==> config.mk <==
export PLATFORM = ihp-sg13g2
export DESIGN_NAME = seq_div_8_bit
export DESIGN_NICKNAME = d
export VERILOG_FILES = /design/src/rtl/div_pkg.sv /design/src/rtl/div_trial_sub.sv /design/src/rtl/seq_div_8_bit.sv
export SDC_FILE = /design/constraint.sdc
export NUM_CORES = 1
export LEC_CHECK = 0
export ABC_CLOCK_PERIOD_IN_PS = 1700
export BUFFER_PORTS_ARGS = -buffer_cell sg13g2_buf_2
export CAP_MARGIN = 20
export CORE_MARGIN = 25
export CORE_UTILIZATION = 28
export DETAILED_ROUTE_END_ITERATION = 12
export GPL_TIMING_DRIVEN = 0
export PLACE_DENSITY = 0.42
export SETUP_SLACK_MARGIN = 0.4
export SKIP_CTS_REPAIR_TIMING = 1
export SLEW_MARGIN = 20
export SYNTH_ARGS = -nofsm -noshare
export SYNTH_HDL_FRONTEND = slang
export SYNTH_SLANG_ARGS = --single-unit
==> constraint.sdc <==
create_clock -name clk -period 1.7 [get_ports clk]
set_input_delay 0.085 -clock clk [delete_from_list [all_inputs] [get_ports clk]]
set_output_delay 0.085 -clock clk [all_outputs]
set_load 0.005 [all_outputs]
==> src/rtl/div_pkg.sv <==
// Shared definitions for the 8-bit sequential restoring divider.
// Optional build macro used by the divider: DIV_ZERO_SHORTCUT_EN.
`timescale 1ns/1ps
package div_pkg;

  localparam int DIV_W      = 8;
  localparam int ITER_CNT_W = 4;

  typedef enum logic [1:0] {
    IDLE = 2'd0,
    RUN  = 2'd1,
    DONE = 2'd2
  } state_e;

endpackage

==> src/rtl/div_trial_sub.sv <==
// Trial subtraction for one restoring-division step:
// 9-bit partial remainder minus 8-bit divisor, with borrow-out.
`timescale 1ns/1ps
module div_trial_sub
  import div_pkg::*;
(
  input  logic [DIV_W:0]   minuend_i,
  input  logic [DIV_W-1:0] subtrahend_i,
  output logic [DIV_W:0]   diff_o,
  output logic             borrow_o
);

  logic [DIV_W+1:0] full;

  // One extra bit on top catches the borrow when subtrahend > minuend.
  assign full     = {1'b0, minuend_i} - {2'b00, subtrahend_i};
  assign diff_o   = full[DIV_W:0];
  assign borrow_o = full[DIV_W+1];

endmodule

==> src/rtl/seq_div_8_bit.sv <==
// 8-bit unsigned sequential restoring divider, one quotient bit per clock.
// Fixed 8-step RUN phase; results registered on entry to the one-cycle DONE.
// Build macro DIV_ZERO_SHORTCUT_EN: when defined, a zero divisor skips RUN
// and raises div_by_zero; when undefined, it runs the normal 8 steps
// (which naturally produce 8'hFF / dividend) and div_by_zero stays 0.
`timescale 1ns/1ps
module seq_div_8_bit
  import div_pkg::*;
(
  input  logic             clk,
  input  logic             rst_n,
  input  logic             start,
  input  logic [DIV_W-1:0] dividend,
  input  logic [DIV_W-1:0] divisor,
  output logic             busy,
  output logic             done,
  output logic [DIV_W-1:0] quotient,
  output logic [DIV_W-1:0] remainder,
  output logic             div_by_zero
);

  localparam logic [ITER_CNT_W-1:0] LAST_STEP = ITER_CNT_W'(DIV_W - 1);

  state_e                state_q;
  logic [ITER_CNT_W-1:0] cnt_q;
  logic [DIV_W:0]        rem_q;   // partial remainder
  logic [DIV_W-1:0]      dvd_q;   // dividend bits shift out, quotient bits shift in
  logic [DIV_W-1:0]      dsr_q;   // captured divisor
  logic [DIV_W-1:0]      quo_q;
  logic [DIV_W-1:0]      rmd_q;
  logic                  busy_q;
  logic                  done_q;

  logic [DIV_W:0]        shifted;
  logic [DIV_W:0]        diff;
  logic                  borrow;
  logic [DIV_W:0]        rem_d;
  logic [DIV_W-1:0]      dvd_d;

  // The partial remainder is always below the divisor after a step, so its
  // top bit is dropped by the left shift; tie it off to a named sink.
  logic                  unused_rem_msb;
  assign unused_rem_msb = rem_q[DIV_W];

  assign shifted = {rem_q[DIV_W-1:0], dvd_q[DIV_W-1]};

  div_trial_sub u_trial_sub (
    .minuend_i    (shifted),
    .subtrahend_i (dsr_q),
    .diff_o       (diff),
    .borrow_o     (borrow)
  );

  // Next step values: keep the difference on no-borrow, otherwise restore.
  always_comb begin
    rem_d = borrow ? shifted : diff;
    dvd_d = {dvd_q[DIV_W-2:0], ~borrow};
  end

`ifdef DIV_ZERO_SHORTCUT_EN
  logic dbz_q;
  assign div_by_zero = dbz_q;
`else
  assign div_by_zero = 1'b0;
`endif

  // Control FSM plus datapath registers; all outputs are registered here.
  always_ff @(posedge clk or negedge rst_n) begin
    if (!rst_n) begin
      state_q <= IDLE;
      cnt_q   <= '0;
      rem_q   <= '0;
      dvd_q   <= '0;
      dsr_q   <= '0;
      quo_q   <= '0;
      rmd_q   <= '0;
      busy_q  <= 1'b0;
      done_q  <= 1'b0;
`ifdef DIV_ZERO_SHORTCUT_EN
      dbz_q   <= 1'b0;
`endif
    end else begin
      done_q <= 1'b0;
      case (state_q)
        IDLE: begin
          if (start) begin
            dvd_q  <= dividend;
            dsr_q  <= divisor;
            rem_q  <= '0;
            cnt_q  <= '0;
            busy_q <= 1'b1;
`ifdef DIV_ZERO_SHORTCUT_EN
            if (divisor == '0) begin
              state_q <= DONE;
              done_q  <= 1'b1;
              quo_q   <= '1;
              rmd_q   <= dividend;
              dbz_q   <= 1'b1;
            end else begin
              state_q <= RUN;
            end
`else
            state_q <= RUN;
`endif
          end
        end
        RUN: begin
          rem_q <= rem_d;
          dvd_q <= dvd_d;
          cnt_q <= cnt_q + ITER_CNT_W'(1);
          if (cnt_q == LAST_STEP) begin
            state_q <= DONE;
            done_q  <= 1'b1;
            quo_q   <= dvd_d;
            rmd_q   <= rem_d[DIV_W-1:0];
`ifdef DIV_ZERO_SHORTCUT_EN
            dbz_q   <= 1'b0;
`endif
          end
        end
        DONE: begin
          state_q <= IDLE;
          busy_q  <= 1'b0;
        end
        default: begin
          state_q <= IDLE;
          busy_q  <= 1'b0;
        end
      endcase
    end
  end

  assign busy      = busy_q;
  assign done      = done_q;
  assign quotient  = quo_q;
  assign remainder = rmd_q;

endmodule

==> results of run 1 <==
## cell usage after synthesis
library cell and count:
and3_1 3, xor2_1 1, tielo 1, or3_2 1, nor3_1 13, nand2_1 28, nand4_1 12, nor2b_1 10
a21oi_2 1, inv_1 15, nand2_2 2, nand3_1 9, mux2_1 12, and4_1 1, and2_1 4, o21ai_1 25
nand2b_1 6, a21o_1 7, a221oi_1 5, a21oi_1 11, xnor2_1 9, a22oi_1 20, buf_1 7, buf_2 4
nor2_1 11, nor2b_2 1, or4_1 2, nand3b_1 1, dfrbpq_1 48, nor4_1 2
## per-stage QoR
step | TNS, ps | power, W | std cells | utilization [%]
final | 0 | 0.00555 | 381 | 36.3
after global placement | 0 | 0.00449 | 308 | 30.9
after CTS | -2.59 | 0.00500 | 337 | 32.6
after global routing | 0 | 0.00591 | 381 | 36.3
after floorplan | 0 | 0.00389 | 272 | -
after detailed placement | 0 | 0.00454 | 328 | 31.8
## final cells by class
type | instances | area share [%]
Timing Repair Buffer | 100 | 16.0
Tie cell | 1 | 0.126
Inverter | 15 | 1.45
Multi-Input combinational cell | 197 | 37.3
Buffer | 11 | 1.86
Sequential cell | 48 | 41.0
Clock buffer | 9 | 2.27
## routing by layer
layer   vias up  part of all wire (%)
Metal2     1080                    52
Metal3       43                    47
Metal1     1235                     -
Metal4        0                   1.4
Metal5        -                     0
## logic make-up (layout without fill, tap and decap cells)
logic type	Yosys count	count (layout)	share of synthesized area, %
AOI/OAI and AO/OA	69	69	15.7
xor gates and xnor gates	10	10	3.18
buffers and inverters	26	135	3.69
DFF	48	48	51.5
muxes	12	12	4.76
other	1	1	0.159
and+or+nand+nor	106	106	21.0
## registers in the layout, indices dropped and copies added (netlist names)
signal	count
quotient	8
state_q	2
cnt_q	4
dvd_q	8
dsr_q	8
busy	1
remainder	8
rem_q	8
done	1
## power breakdown
part           internal, W  switching (W)
Combinational      0.00124        0.00130
Clock             0.000195       0.000249
Sequential         0.00229       0.000275
## cell usage in the layout (no fill, tap or decap), drive strengths merged, types with 2 or more instances in the layout
master | synthesis | routed
buf | 11 | 117
dfrbpq | 48 | 48
nand2 | 30 | 30
o21ai | 25 | 25
a22oi | 20 | 20
inv | 15 | 15
nor3 | 13 | 13
nand4 | 12 | 12
mux2 | 12 | 12
a21oi | 12 | 12
nor2 | 11 | 11
nor2b | 11 | 11
nand3 | 9 | 9
xnor2 | 9 | 9
a21o | 7 | 7
nand2b | 6 | 6
a221oi | 5 | 5
and2 | 4 | 4
dlygate4sd3 | 0 | 3
and3 | 3 | 3
nor4 | 2 | 2
or4 | 2 | 2
## how the worst min path moves through the flow
stage                                      end  cells past startpoint  slack, ps
after global placement    dsr_q[2]$_DFFE_PN0P_                      3        250
after CTS                 dsr_q[7]$_DFFE_PN0P_                      3        -10
after global routing      dsr_q[6]$_DFFE_PN0P_                      2          2
after detailed placement  dsr_q[7]$_DFFE_PN0P_                      3        250
after floorplan               busy$_DFFE_PN0P_                      0        180
final                     dsr_q[3]$_DFFE_PN0P_                      2         30
## critical path, stage by stage, from the launching register on
cell and delay, ps:
dfrbpq_2 200, nor2b_2 140, o21ai_1 120, a21o_1 170, a221oi_1 160, buf_2 130, xnor2_1 120, buf_1 110
nand3_1 90, nand4_1 60
==> summary.md, run 1 <==
| Metric | Value |
|---|---|
| Status | `completed` |
| Area contributors post-synth | `dfrbpq_1 (51%), o21ai_1 (5.0%), mux2_1 (4.8%)` |
| Critical path endpoint | `rem_q[5]$_DFFE_PN0P_` |
| Layout cell share with drive strength beyond 1 | `25.2%` |
| Minimum clock period | `1410 ps` |
| Total grt overflow | `0` |
| Crit path from | `dsr_q[0]$_DFFE_PN0P_` |
| DRC | `0` |
| Synthesized instance count | `272` |
| Fin crit share | `83.2%` |
| Reg-to-Reg Start | `dsr_q[0]$_DFFE_PN0P_` |
| Max-slew violation count | `0` |
| Worst-margin pin slew | `302 ps` |
| DR WL Metal3 | `4.97 mm` |
| Multi-input combinational cell area | `2150 sq um` |
| Largest net degree at the start of global routing | `9` |
| Routed len/inst | `28.0 um` |
| CP Launch Type | `flop` |
| Hold crit path type | `primary input to flop` |
| DP HPWL | `7.91 mm` |
| Number of global-route vias before repair | `2,334` |
| Worst hold slack | `34.4 ps` |
| Area Overhead vs Synth | `26.2%` |
| Wire length on Metal2 | `5.54 mm` |
| Inserted Clock Buffers | `9` |
| Post-place instance area | `5040 sq um` |
| Max clock buf depth | `2` |
| Metal4 wire length | `147 um` |
| Mapped Area | `4570 sq um` |
| Initial antenna violation count | `0` |
| Routed WL | `10.6 mm` |
| Via count | `2,358` |
| Die width | `178 um` |
| Synthesized flop and latch total | `48` |
| Pre-CTS setup slack | `20.1 ps` |
| RSZ-0062 raised after global routing | `yes` |
| Setup CP Type | `flop to flop` |
| Critical Path RT | `1820 ps` |
| Clk root buf | `buf_4` |
| Die area | `31,600 sq um` |
| GRT Metal2 Usage | `10.6%` |
| CP max FO | `4` |
| TritonCTS Sinks | `48` |
| Slew HR | `87.9%` |
| Post-route ant nets | `0` |
| Yosys warns | `1` |
| FMAX | `0.707 GHz` |
| Busiest grt layer | `Metal2` |
| Drt first pass iters | `5` |
| Final hold vios | `0` |
| Leakage power figure | `654 nW` |
| Max_cap viols | `0` |
| DIE HEIGHT | `178 um` |
| First-pass GRT wire length | `15.6 mm` |
| R2r endpoint | `rem_q[5]$_DFFE_PN0P_` |
| CTS tree | `built` |
| Pwr dens | `962 nW/um^2` |
| Worst r2r path cells | `9` |
| Later-pin clock latency in the skew report | `240 ps` |
| Final #Nets | `402` |
| Grt Metal3 use | `7.54%` |
| Initial core utilization | `28.8%` |
| Peak supply drop | `22,900 uV` |
| Grt Metal4 use | `0%` |
| Clock Skew | `3.71 ps` |
| Core Footprint | `15,900 sq um` |
| HP Start | `divisor[3]` |
| Synthesized area per cell | `16.8 sq um` |
| Vias per cell | `6.19` |
| Max-fanout violation count | `0` |
| Setup Viol. Count Final | `0` |
| Worst setup margin | `286 ps` |
| Yosys cell types | `30` |
| Row count | `33` |
| Design area | `5770 sq um` |
| Post-synthesis sequential area ratio | `51.5%` |
| Clk pin slew, worst setup/hold paths | `50 ps` |
| I/O pin cnt | `38` |
| Synth area leader | `dfrbpq_1` |
| Flop2flop setup slack | `290 ps` |
| GP Congestion | `0.482` |
| Sequential cell area | `2360 sq um` |
| CP Data Arrival Time | `1530 ps` |
| H-tree Lvls | `3` |
| Syn_nets | `291` |
| Port Buffers | `36` |
| Antenna fix cells | `0` |
| Global Route Usage Sum | `4.46%` |
| Share of the synthesized area in the top cell type | `51.5%` |
| # Taps | `0` |
| Layout fillers | `1,061` |
| Starting DRT DRC Count | `161` |
| Crit. End Element | `flop` |
Power figures use the tool's default switching activity.
==> run 2: changes to the inputs <==
- ABC_CLOCK_PERIOD_IN_PS: 1700 -> 1230
- PLACE_DENSITY: 0.42 -> 0.44
- clock period: 1.7 -> 1.23 ns (I/O delays scaled with it)
==> run 2 against run 1 <==
The flow now finishes with violations (negative setup slack). Sequential cell count unchanged. Combinational power up 54%. First-iteration DRC count down 41%. Hold slack worse by 8.5 ps. Register-to-register slack worse by 460 ps. Maximum frequency up 0.69%. Design area up 14%. Power up 47%.
==> summary.md, run 2 (synthesis gave the netlist of run 1 again) <==
| Metric | Value |
|---|---|
| Core Footprint | `15,900 sq um` |
| Drt first pass iters | `4` |
| Post-route ant nets | `0` |
| Routed len/inst | `26.1 um` |
| Max-fanout violation count | `0` |
| Critical Path RT | `1350 ps` |
| CTS tree | `built` |
| Layout cell share with drive strength beyond 1 | `29.7%` |
| Starting DRT DRC Count | `95` |
| Largest net degree at the start of global routing | `9` |
| Sequential cell area | `2370 sq um` |
| Grt Metal3 use | `7.29%` |
| Clock Skew | `8.40 ps` |
| Fin crit share | `114%` |
| RSZ-0062 raised after global routing | `yes` |
| Number of global-route vias before repair | `2,399` |
| Final Non-Filler Cells | `411` |
| Status | `finished, violations left` |
| Antenna fix cells | `0` |
| Peak supply drop | `16,900 uV` |
| Multi-input combinational cell area | `2160 sq um` |
| Max_cap viols | `0` |
| Vias per cell | `5.93` |
| Placed Cells | `328` |
| DIE HEIGHT | `178 um` |
| Design area | `6590 sq um` |
| Slew HR | `90.3%` |
| Later-pin clock latency in the skew report | `240 ps` |
| Clk pin slew, worst setup/hold paths | `50 ps` |
| Die area | `31,600 sq um` |
| Max-slew violation count | `0` |
| Leakage power figure | `624 nW` |
| Area Overhead vs Synth | `44.2%` |
| Row count | `33` |
| Final #Nets | `425` |
| Pwr dens | `1240 nW/um^2` |
| Die width | `178 um` |
| CP max FO | `4` |
| TritonCTS Sinks | `48` |
| Global Route Usage Sum | `4.54%` |
| Initial core utilization | `28.8%` |
| First-pass GRT wire length | `15.8 mm` |
| Violated checks | `negative setup slack` |
| Commonest cells after routing, fill and taps aside | `buf_1 (62), buf_2 (46), dfrbpq_1 (38)` |
| Busiest grt layer | `Metal2` |
| Port Buffers | `36` |
| CP Launch Type | `flop` |
| DRC | `0` |
| Commonest non-fill, non-tap cell in the layout | `buf_1` |
| FMAX | `0.712 GHz` |
| Worst hold slack | `25.9 ps` |
| Total grt overflow | `0` |
| Setup Viol. Count Final | `16` |
| Initial antenna violation count | `0` |
| Power after layout | `0.00817 W` |
| Routed WL | `10.7 mm` |
| Setup CP Type | `flop to flop` |
| # Taps | `0` |
| Worst setup margin | `-174 ps` |
| GRT Metal2 Usage | `11.3%` |
| Post-place instance area | `5230 sq um` |
| H-tree Lvls | `3` |
| CP Data Arrival Time | `1520 ps` |
| I/O pin cnt | `38` |
| Grt Metal4 use | `0%` |
| Clk root buf | `buf_4` |
| Max clock buf depth | `2` |
| Pre-CTS setup slack | `-340 ps` |
| DP HPWL | `7.86 mm` |
| GP Congestion | `0.473` |
| Hold crit path type | `primary input to flop` |
| Inserted Clock Buffers | `9` |
| Via count | `2,438` |
| Worst-margin pin slew | `244 ps` |
| Final hold vios | `0` |
| Minimum clock period | `1400 ps` |
| Crit. End Element | `flop` |
| Layout fillers | `995` |
-- run 2: routing by layer --
layer | up-vias | wire length (um)
Metal3 | 26 | 4730
Metal5 | - | 0
Metal4 | 0 | 95
Metal1 | 1291 | -
Metal2 | 1121 | 5920
-- run 2: final timing paths --
path                            cells after the start                      from  slack [ps]                        to
worst max-delay path                               11      dvd_q[7]$_DFFE_PN0P_        -170  remainder[5]$_DFFE_PN0P_
min in group asynchronous                           2                     rst_n         160      dvd_q[2]$_DFFE_PN0P_
worst min-delay path                                3               dividend[3]          30      dvd_q[3]$_DFFE_PN0P_
max in group asynchronous                           4                     rst_n         480      dvd_q[4]$_DFFE_PN0P_
worst min register to register                      2  remainder[2]$_DFFE_PN0P_         280  remainder[2]$_DFFE_PN0P_
worst max register to register                     11      dvd_q[7]$_DFFE_PN0P_        -170  remainder[5]$_DFFE_PN0P_
-- run 2: metrics by stage --
step                util [%]  TNS (ps)
floorplan                  -     -58.8
global placement        32.0     -3250
detailed placement      32.9     -5950
CTS                     34.1     -6460
global route            41.5     -3380
finish                  41.5     -1410
-- run 2: layout make-up --
class | instances | share of cell area [%]
Multi-Input combinational cell | 197 | 32.8
Inverter | 15 | 1.32
Clock buffer | 16 | 2.75
Buffer | 11 | 4.07
Timing Repair Buffer | 123 | 22.9
Tie cell | 1 | 0.110
Sequential cell | 48 | 36.0
-- run 2: critical path, cell delays in order (launching register included) --
cell and delay [ps]:
dfrbpq_2 220, nand2b_1 100, a221oi_1 140, buf_2 120, buf_2 80, nor2_1 30, a221oi_1 130, buf_2 130
buf_1 70, nand3b_1 70, a21o_1 110, nand4_1 70
-- run 2: where the power goes --
part / switching, W / internal [W]
clock network: 0.000379 / 0.000333
logic: 0.00182 / 0.00209
registers: 0.000383 / 0.00317
